$ cat src/rtl/fifo_rd_ctrl.sv
// Read-side controller that prefetches FIFO words into a 2-entry skid buffer for a valid/ready sink.
// Define FIFO_RD_COUNT_EN to build the rd_count delivery counter; otherwise rd_count is tied to 0.
module fifo_rd_ctrl #(
    parameter int FIFO_WIDTH = 16,
    parameter int CNT_WIDTH  = 16
) (
    input  logic                  clk,
    input  logic                  rst_n,
    input  logic                  en,
    input  logic                  fifo_empty,
    input  logic [FIFO_WIDTH-1:0] fifo_data_out,
    input  logic                  fifo_underflow,
    output logic                  fifo_rd_en,
    output logic                  m_valid,
    input  logic                  m_ready,
    output logic [FIFO_WIDTH-1:0] m_data,
    output logic [CNT_WIDTH-1:0]  rd_count,
    output logic                  underflow_err,
    output logic                  busy
);

    typedef enum logic [1:0] {
        IDLE  = 2'd0,
        RUN   = 2'd1,
        DRAIN = 2'd2
    } state_t;

    state_t                state_q, state_d;
    logic [1:0]            occ_q, occ_d;
    logic                  inflight_q;
    logic [FIFO_WIDTH-1:0] head_q, head_d;
    logic [FIFO_WIDTH-1:0] tail_q, tail_d;
    logic                  err_q, err_d;
    logic [1:0]            pending;
    logic                  pop;
    logic                  push;

    // Words owed to the buffer: stored ones plus the read still in flight.
    assign pending       = occ_q + {1'b0, inflight_q};
    assign m_valid       = rst_n && (occ_q != 2'd0);
    assign pop           = m_valid && m_ready;
    assign push          = inflight_q && !fifo_underflow;
    assign fifo_rd_en    = rst_n && (state_q == RUN) && !fifo_empty &&
                           ((pending < 2'd2) || ((pending == 2'd2) && pop));
    assign m_data        = head_q;
    assign busy          = rst_n && (state_q != IDLE);
    assign underflow_err = err_q;

    always_comb begin
        head_d  = head_q;
        tail_d  = tail_q;
        occ_d   = occ_q;
        state_d = state_q;
        err_d   = err_q | (inflight_q & fifo_underflow);

        // Pop shifts the tail forward first, so a push lands in the slot left free.
        if (pop) begin
            head_d = tail_q;
            occ_d  = occ_q - 2'd1;
        end
        if (push) begin
            if (occ_d == 2'd0) begin
                head_d = fifo_data_out;
            end else begin
                tail_d = fifo_data_out;
            end
            occ_d = occ_d + 2'd1;
        end

        case (state_q)
            IDLE:    if (en) state_d = RUN;
            RUN:     if (!en) state_d = DRAIN;
            DRAIN: begin
                if (en) begin
                    state_d = RUN;
                end else if ((occ_q == 2'd0) && !inflight_q) begin
                    state_d = IDLE;
                end
            end
            default: state_d = IDLE;
        endcase
    end

    always_ff @(posedge clk) begin
        if (!rst_n) begin
            state_q    <= IDLE;
            occ_q      <= 2'd0;
            inflight_q <= 1'b0;
            head_q     <= '0;
            tail_q     <= '0;
            err_q      <= 1'b0;
        end else begin
            state_q    <= state_d;
            occ_q      <= occ_d;
            inflight_q <= fifo_rd_en;
            head_q     <= head_d;
            tail_q     <= tail_d;
            err_q      <= err_d;
        end
    end

`ifdef FIFO_RD_COUNT_EN
    logic [CNT_WIDTH-1:0] count_q;

    always_ff @(posedge clk) begin
        if (!rst_n) begin
            count_q <= '0;
        end else if (pop) begin
            count_q <= count_q + {{(CNT_WIDTH-1){1'b0}}, 1'b1};
        end
    end

    assign rd_count = count_q;
`else
    assign rd_count = '0;
`endif

endmodule

$ cat config.mk
export PLATFORM = ihp-sg13g2
export DESIGN_NAME = fifo_rd_ctrl
export DESIGN_NICKNAME = d
export VERILOG_FILES = /design/src/rtl/fifo_rd_ctrl.sv
export SDC_FILE = /design/constraint.sdc
export NUM_CORES = 1
export LEC_CHECK = 0
export BUFFER_PORTS_ARGS = -buffer_cell sg13g2_buf_1
export CORE_MARGIN = 24
export CORE_UTILIZATION = 42
export CTS_CLUSTER_DIAMETER = 200
export DETAILED_ROUTE_END_ITERATION = 16
export PLACE_DENSITY_LB_ADDON = 0.25
export SKIP_LAST_GASP = 1
export SLEW_MARGIN = 20
export SYNTH_ARGS = -nofsm -noshare
export SYNTH_HDL_FRONTEND = slang
export SYNTH_SLANG_ARGS = --single-unit
$ cat constraint.sdc
create_clock -name clk -period 1.6 [get_ports clk]
set_input_delay 0.24 -clock clk [delete_from_list [all_inputs] [get_ports clk]]
set_output_delay 0.24 -clock clk [all_outputs]
set_load 0.03 [all_outputs]
==> impl_metrics.yaml, run 1 <==
status:
  status: "completed"
die:
  dieArea_um2: 20100
  taps: 0
  fp.dieH_um: 142
  row_count: 24
  num_io_pins: 58
  dieWidth_um: 142
  coreArea_um2: 8490
  start_util_pct: 43.6
sta:
  max_slew_margin_pct: 91.0
  max_freq_ghz: 0.778
  finalCriticalPeriod_ns: 1.29
  setup_slack_ns: 0.314
  rsz0062_at_grt: "no"
  period_share_pct: 80.4
  slew_viol_final: 0
  hold_slack_ns: 0.146
  setup_viol: 0
  tns_ns: 0
  drv_fanout: 0
  fin_skew_ns: 0.00639
  worst_pin_slew_ns: 0.226
  hold_violations: 0
global_route:
  grt_pass1_wl_mm: 11.6
  grtUsageTotal_pct: 5.33
  grt_overflow: 0
  antenna_found_initial: 0
  first_global_vias: 1818
  grt_max_degree: 9
synth:
  synthTopCellsByArea: "dfrbpq_1 (50%), a221oi_1 (6.3%), buf_1 (5.7%), a21oi_1 (5.6%), o21ai_1 (5.6%)"
  synth.distinct_cells: 26
  yosysTopAreaCell: "dfrbpq_1"
  postSynthAreaPerCell_um2: 16.1
  synth.top_cell.area_share_pct: 50.3
  syn_area_um2: 3710
  yosysSeqAreaShare_pct: 50.3
  syn_inst: 230
  ys_ff_latch: 38
  yosys_warnings: 1
finish:
  postLayoutCoreUtil_pct: 51.4
  mostFrequentLayoutCells: "buf_1 (68), dfrbpq_1 (38), tiehi (38)"
  drive_above_1_share_pct: 7.01
  syn_to_final_growth_pct: 17.8
  finalNetCount: 350
  final_common_cell: "buf_1"
  diodes: 0
power_and_ir_drop:
  power_frac_clock_pct: 23.2
  p_comb_share_pct: 6.5
  seqPwrFrac_pct: 70.3
  p_int_mw: 1.54
  swShare_pct: 17.2
  switchingPower_mw: 0.318
  peakVddDrop_mv: 1.77
  p_per_area_nw_per_um2: 425
  p_leak_nw: 267
worst_setup_path:
  critPathMaxFanout: 7
  cp-start-kind: "register"
  cp_data_required_time_ns: 1.36
  r2r_slack_ns: 0.33
  crit_type: "reg -> out"
  cp-end-kind: "output port"
  cp.arrival_ns: 1.05
clock_network:
  cts_buffer_depth: 2
  root_buffer: "buf_4"
  cts_sinks: 38
  cts_tree: "built"
  ctsResizeCount: 0
  cts_buffers: 9
  clk_latency_ns: 0.23
  htree_levels: 3
  hold_buffers: 0
  clk_pin_slew_ns: 0.04
placed_design:
  pre_cts_ws_ns: 0.282
  dp_hpwl_mm: 6.06
  port_buffers: 41
  place_congestion: 0.519
worst_hold_path:
  hold_class: "in -> reg"
drt:
  ant_nets: 0
  wl_per_cell_um: 23.0
  drcViolationCount: 0
  drt_iter0_markers: 166
  firstDrtPassIters: 4
  viasPerCell: 5.44
  wl_mm: 7.55
  num_vias: 1784
run:
  cap_violations: 0
[cells in the mapped netlist]
library cell  instances
a21o_1                1
a21oi_1              23
a221oi_1             16
a22oi_1              15
buf_1                29
buf_16                2
buf_2                 2
buf_4                 1
buf_8                 2
dfrbpq_1             38
inv_1                22
nand2_1               9
nand2_2               9
nand2b_1              2
nand3_1              16
nand4_1               1
nor2_1                3
nor2_2                2
nor2b_1               1
nor3_1                7
nor4_1                1
o21ai_1              23
or2_1                 1
tiehi                 1
tielo                 1
xnor2_1               2
[power groups by stage]
| stage | combinational [mW] | sequential, mW | clock [mW] |
|---|---|---|---|
| after floorplan | 0.0833 | 1.33 | 0 |
| after global placement | 0.117 | 1.32 | 0 |
| after detailed placement | 0.117 | 1.32 | 0 |
| after CTS | 0.117 | 1.30 | 0.438 |
| after global routing | 0.135 | 1.30 | 0.475 |
| final | 0.120 | 1.30 | 0.431 |
[registers in the layout (all words and copies together) (netlist names)]
register,count
m_data,16
tail_q,16
occ_q,2
inflight_q,1
state_q,2
underflow_err,1
[per-stage QoR]
stage	power, mW	std cells	area (µm²)
after detailed placement	1.44	316	4210
after global routing	1.91	328	4360
after floorplan	1.41	282	4080
after global placement	1.44	316	4210
final	1.85	328	4360
after CTS	1.86	327	4360
[cell families after synthesis]
family / synth area share, %
compound gates: 22.3
buf+inv: 13.5
simple gates: 12.8
flops: 50.3
xor+xnor: 0.784
other cells: 0.392
[routing by layer]
| metal | part of all wire, % | wire (µm) | track usage (%) |
|---|---|---|---|
| Metal2 | 53 | 3980 | 13.5 |
| Metal3 | 47 | 3530 | 8.38 |
| Metal4 | 0.56 | 42 | 0 |
| Metal5 | 0 | 0 | 0 |
[worst paths after layout]
| path | endpoint | cells after the start | from |
|---|---|---|---|
| min reg2reg | underflow_err | 2 | underflow_err |
| max | fifo_rd_en | 5 | occ_q[1] |
| min | state_q[1] | 2 | en |
| max reg2reg | m_data[4] | 6 | occ_q[1] |
[cell type report]
class	count	area (µm²)
fillers	520	4130
flip-flops and latches	38	1860
multi-input cells	132	1330
repair buffers	71	521
tie cells	54	392
clock buffers	9	131
inverters	22	120
clock inverters	2	10.9
[critical path, cell delays in order (launching register included)]
cell	delay, ns
dfrbpq_1	0.24
o21ai_1	0.14
o21ai_1	0.08
o21ai_1	0.12
a21oi_1	0.09
buf_1	0.14
[timing repair]
item,4_1_cts,5_1_grt
hold endpoints to repair,0,0
endpoints found under the setup margin,0,1
setup buffers,0,1
Note: power is estimated with default switching activity, not from simulation.
==> inputs of run 2 (changes only) <==
==> constraint.sdc (replaced) <==
create_clock -name clk -period 1.3 [get_ports clk]
set_input_delay 0.195 -clock clk [delete_from_list [all_inputs] [get_ports clk]]
set_output_delay 0.195 -clock clk [all_outputs]
set_load 0.03 [all_outputs]
==> impl_metrics.yaml, run 2 (synthesized netlist as in run 1, its figures left out) <==
clock_network:
  cts_buffers: 9
  clk_latency_ns: 0.23
  root_buffer: "buf_4"
  cts_sinks: 38
  htree_levels: 3
  cts_tree: "built"
  clk_pin_slew_ns: 0.04
  cts_buffer_depth: 2
sta:
  hold_violations: 0
  drv_fanout: 0
  fin_skew_ns: 0.00477
  tns_ns: 0
  period_share_pct: 91.4
  worst_pin_slew_ns: 0.205
  slew_viol_final: 0
  finalCriticalPeriod_ns: 1.19
  max_freq_ghz: 0.842
  max_slew_margin_pct: 91.8
  rsz0062_at_grt: "no"
  setup_viol: 0
finish:
  fillerInstances: 529
  drive_above_1_share_pct: 9.64
  postLayoutCoreUtil_pct: 52.3
  syn_to_final_growth_pct: 19.8
  finalNetCount: 354
  final_common_cell: "buf_1"
  mostFrequentLayoutCells: "buf_1 (64), tiehi (38), dfrbpq_1 (37)"
  diodes: 0
drt:
  num_vias: 1809
  firstDrtPassIters: 4
  dr.max_layer_used: "Metal4"
  ant_nets: 0
  wl_metal4_um: 126
  wl_mm: 7.40
  drt_iter0_markers: 105
  wl_per_cell_um: 22.3
  drcViolationCount: 0
  viasPerCell: 5.45
  wl_metal2_mm: 3.84
  route.metal3.wl_mm: 3.43
placed_design:
  dp_hpwl_mm: 5.97
  port_buffers: 41
  place_congestion: 0.518
worst_setup_path:
  r2r-start: "occ_q[1]"
  r2r-end: "m_data[1]"
  setup.worst_path.start: "occ_q[1]"
  cp-end-kind: "output port"
  cp-start-kind: "register"
  reg2reg_depth: 6
  cp.arrival_ns: 0.99
  cp_data_required_time_ns: 1.11
  r2r_slack_ns: 0.12
  crit_type: "reg -> out"
  critPathMaxFanout: 5
  crit_path_end: "fifo_rd_en"
power_and_ir_drop:
  p_per_area_nw_per_um2: 513
  p_leak_nw: 260
  peakVddDrop_mv: 2.97
global_route:
  first_global_vias: 1888
  grt_overflow: 0
  grt_max_degree: 9
  antenna_found_initial: 0
  grt_pass1_wl_mm: 11.4
  grtUsageTotal_pct: 5.21
worst_hold_path:
  hold_class: "in -> reg"
die:
  num_io_pins: 58
  start_util_pct: 43.6
  taps: 0
  fp.dieH_um: 142
  row_count: 24
  dieArea_um2: 20100
  dieWidth_um: 142
  coreArea_um2: 8490
run:
  cap_violations: 0
status:
  status: "completed"
-- run 2: cell count changes in the layout (fill, tap and decap cells not counted), sizes merged --
cell / previous run / this run
buf: 80 / 84
-- run 2: layout make-up --
type                       count  area [µm²]  area share (%)
tie                           54         392            8.83
inverter                      22         120            2.70
clock inverter                 2        10.9           0.245
multi-input combinational    132        1330            29.9
clock buffer                   9         131            2.94
sequential                    38        1860            42.0
timing repair buffer          75         593            13.4
-- run 2: timing repair --
action                     4_1_cts  5_1_grt
hold buffers                     0        0
pin swaps                        1        2
setup endpoints to repair        1        1
gates resized for setup          0        2
gates cloned                     0        0
setup buffers                    1        1
-- run 2: stage by stage --
step / total power [mW] / hold slack (ns) / instance area [µm²] / std cells / worst slack [ns]
floorplan: 1.74 / 0.253 / 4080 / 282 / 0.244
global placement: 1.77 / 0.271 / 4280 / 319 / 0.0953
detailed placement: 1.77 / 0.274 / 4280 / 319 / 0.0938
CTS: 2.30 / 0.0951 / 4430 / 331 / 0.0785
global route: 2.37 / 0.0915 / 4440 / 332 / 0.0129
finish: 2.28 / 0.101 / 4440 / 332 / 0.112
-- run 2: worst min-delay path by stage --
| stage | start | to | slack [ns] | depth (start not counted) |
|---|---|---|---|---|
| finish | en | state_q[1] | 0.10 | 2 |
| global route | en | state_q[1] | 0.09 | 2 |
| CTS | en | state_q[1] | 0.1 | 2 |
| detailed placement | underflow_err | underflow_err | 0.27 | 2 |
| global placement | underflow_err | underflow_err | 0.27 | 2 |
| floorplan | en | state_q[1] | 0.25 | 1 |
-- run 2: metal layers --
layer / vias up / GRT usage (%)
Metal1: 974 / -
Metal2: 805 / 12.9
Metal3: 30 / 8.40
Metal4: 0 / 0
Metal5: - / 0
-- run 2: report_power, final --
group | switching, mW | internal, mW | total, mW
clock | 0.265 | 0.258 | 0.523
combinational | 0.113 | 0.0373 | 0.150
sequential | 0.00689 | 1.60 | 1.60
total | 0.385 | 1.89 | 2.28
-- run 2: worst max-delay path: stages (launching register included) --
cell and delay, ns:
dfrbpq_2 0.20, o21ai_1 0.12, o21ai_1 0.09, o21ai_1 0.14, a21oi_1 0.09, buf_2 0.12
==> inputs of run 3 (changes only) <==
--- a/config.mk
+++ b/config.mk
@@ -7,7 +7,7 @@
 export LEC_CHECK = 0
 export BUFFER_PORTS_ARGS = -buffer_cell sg13g2_buf_1
 export CORE_MARGIN = 24
-export CORE_UTILIZATION = 42
+export CORE_UTILIZATION = 45
 export CTS_CLUSTER_DIAMETER = 200
 export DETAILED_ROUTE_END_ITERATION = 16
 export PLACE_DENSITY_LB_ADDON = 0.25
==> impl_metrics.yaml, run 3 (synthesized netlist as in run 1, its figures left out) <==
status:
  status: "completed"
finish:
  drive_above_1_share_pct: 9.06
  final_common_cell: "buf_1"
  mostFrequentLayoutCells: "buf_1 (65), dfrbpq_1 (38), tiehi (38)"
  finalNetCount: 353
  diodes: 0
  syn_to_final_growth_pct: 18.7
sta:
  hold_violations: 0
  hold_slack_ns: 0.102
  finalCriticalPeriod_ns: 1.20
  worst_pin_slew_ns: 0.175
  max_slew_margin_pct: 93.0
  drv_fanout: 0
  setup_viol: 0
  rsz0062_at_grt: "no"
  slew_viol_final: 0
  max_freq_ghz: 0.830
  tns_ns: 0
  fin_skew_ns: 0.00412
  period_share_pct: 92.6
power_and_ir_drop:
  p_leak_nw: 229
  p_per_area_nw_per_um2: 517
  power_frac_clock_pct: 22.9
  seqPwrFrac_pct: 70.5
  p_comb_share_pct: 6.6
  swShare_pct: 16.8
  p_int_mw: 1.89
  peakVddDrop_mv: 5.42
  switchingPower_mw: 0.382
drt:
  firstDrtPassIters: 4
  drcViolationCount: 0
  drt_iter0_markers: 76
  viasPerCell: 5.51
  num_vias: 1823
  wl_per_cell_um: 22.2
  ant_nets: 0
  wl_mm: 7.36
worst_setup_path:
  crit_top_cell: "buf_1"
  reg2reg_depth: 6
  r2r-end: "m_data[11]"
  cp_data_required_time_ns: 1.11
  setup.worst_path.start: "occ_q[0]"
  crit_buf_inv: 3
  cp.arrival_ns: 1.01
  cpPeakStageDelay_ns: 0.19
  r2r_slack_ns: 0.16
  critPathTopFamily: "buffers and inverters"
  crit_type: "reg -> out"
  crit_path_end: "fifo_rd_en"
  path_depth: 5
  cp-start-kind: "register"
  path_cells: "buf_1, buf_1, o21ai_1, a21oi_1, buf_1"
  critPathSlowestCell: "dfrbpq_1"
  r2r-start: "occ_q[1]"
  cp-end-kind: "output port"
  critPathMaxFanout: 6
die:
  taps: 0
  start_util_pct: 47.0
  fp.dieH_um: 139
  dieWidth_um: 139
  row_count: 23
  coreArea_um2: 7890
  num_io_pins: 58
  dieArea_um2: 19200
clock_network:
  cts_buffer_depth: 2
  hold_buffers: 0
  root_buffer: "buf_4"
  cts_sinks: 38
  htree_levels: 3
  cts_tree: "built"
  clk_pin_slew_ns: 0.04
  cts_buffers: 9
  clk_latency_ns: 0.23
run:
  cap_violations: 0
global_route:
  grtUsageTotal_pct: 5.39
  grt-busiest-layer: "Metal2"
  grt_use_metal2_pct: 13.1
  grt_pass1_wl_mm: 11.5
  grt_overflow: 0
  first_global_vias: 1902
  use_metal3_pct: 8.88
  antenna_found_initial: 0
  grt_max_degree: 9
  grt_util_metal4_pct: 0
placed_design:
  port_buffers: 41
  place_congestion: 0.515
  dp_hpwl_mm: 5.89
worst_hold_path:
  hold_class: "in -> reg"
run 3: routing by layer:
metal   up-vias  wire length (µm)  part of all wire [%]
Metal4        0               120                   1.6
Metal1      971                 -                     -
Metal5        -                 0                     0
Metal3       28              3500                    47
Metal2      824              3750                    51
run 3: what timing repair did:
action / 4_1_cts / 5_1_grt
resized for setup: 0 / 2
gates cloned: 0 / 0
hold endpoints to repair: 0 / 0
endpoints found under the setup margin: 1 / 2
setup buffers: 1 / 0
pin swaps: 1 / 0
run 3: how the worst min path moves through the flow:
| stage | slack (ns) | to | cells after the start | start |
|---|---|---|---|---|
| after detailed placement | 0.28 | underflow_err | 2 | underflow_err |
| after global routing | 0.09 | state_q[1] | 2 | en |
| after CTS | 0.1 | state_q[1] | 2 | en |
| after floorplan | 0.25 | state_q[1] | 1 | en |
| final | 0.10 | state_q[1] | 2 | en |
| after global placement | 0.27 | underflow_err | 2 | underflow_err |
run 3: power groups by stage:
| stage | logic, mW | registers (mW) | clock network, mW |
|---|---|---|---|
| 6_report | 0.150 | 1.60 | 0.521 |
| 5_1_grt | 0.168 | 1.60 | 0.588 |
| 4_1_cts | 0.147 | 1.60 | 0.539 |
| 3_5_place_dp | 0.146 | 1.62 | 0 |
| 3_3_place_gp | 0.145 | 1.62 | 0 |
| 2_1_floorplan | 0.102 | 1.63 | 0 |
run 3: through the flow:
stage / std cells / utilization [%] / area (µm²) / setup slack [ns] / total power [mW]
after global placement: 319 / 53.8 / 4250 / 0.163 / 1.77
after CTS: 331 / 55.7 / 4390 / 0.0821 / 2.29
after global routing: 331 / 55.8 / 4400 / 0.000508 / 2.36
final: 331 / 55.8 / 4400 / 0.0958 / 2.27
after floorplan: 282 / - / 4080 / 0.244 / 1.74
after detailed placement: 319 / 53.8 / 4250 / 0.0846 / 1.77
run 3: worst register-to-register path: stages, from the launching register on:
cell and delay, ns:
dfrbpq_1 0.21, buf_2 0.13, a21oi_1 0.10, buf_1 0.12
buf_1 0.17, a22oi_1 0.10, a221oi_1 0.16
run 3: cell type report:
type | count | area, µm²
tie | 54 | 392
inverter | 22 | 120
clock buffer | 9 | 131
timing repair buffer | 74 | 553
sequential | 38 | 1860
fill | 459 | 3490
clock inverter | 2 | 10.9
multi-input combinational | 132 | 1330
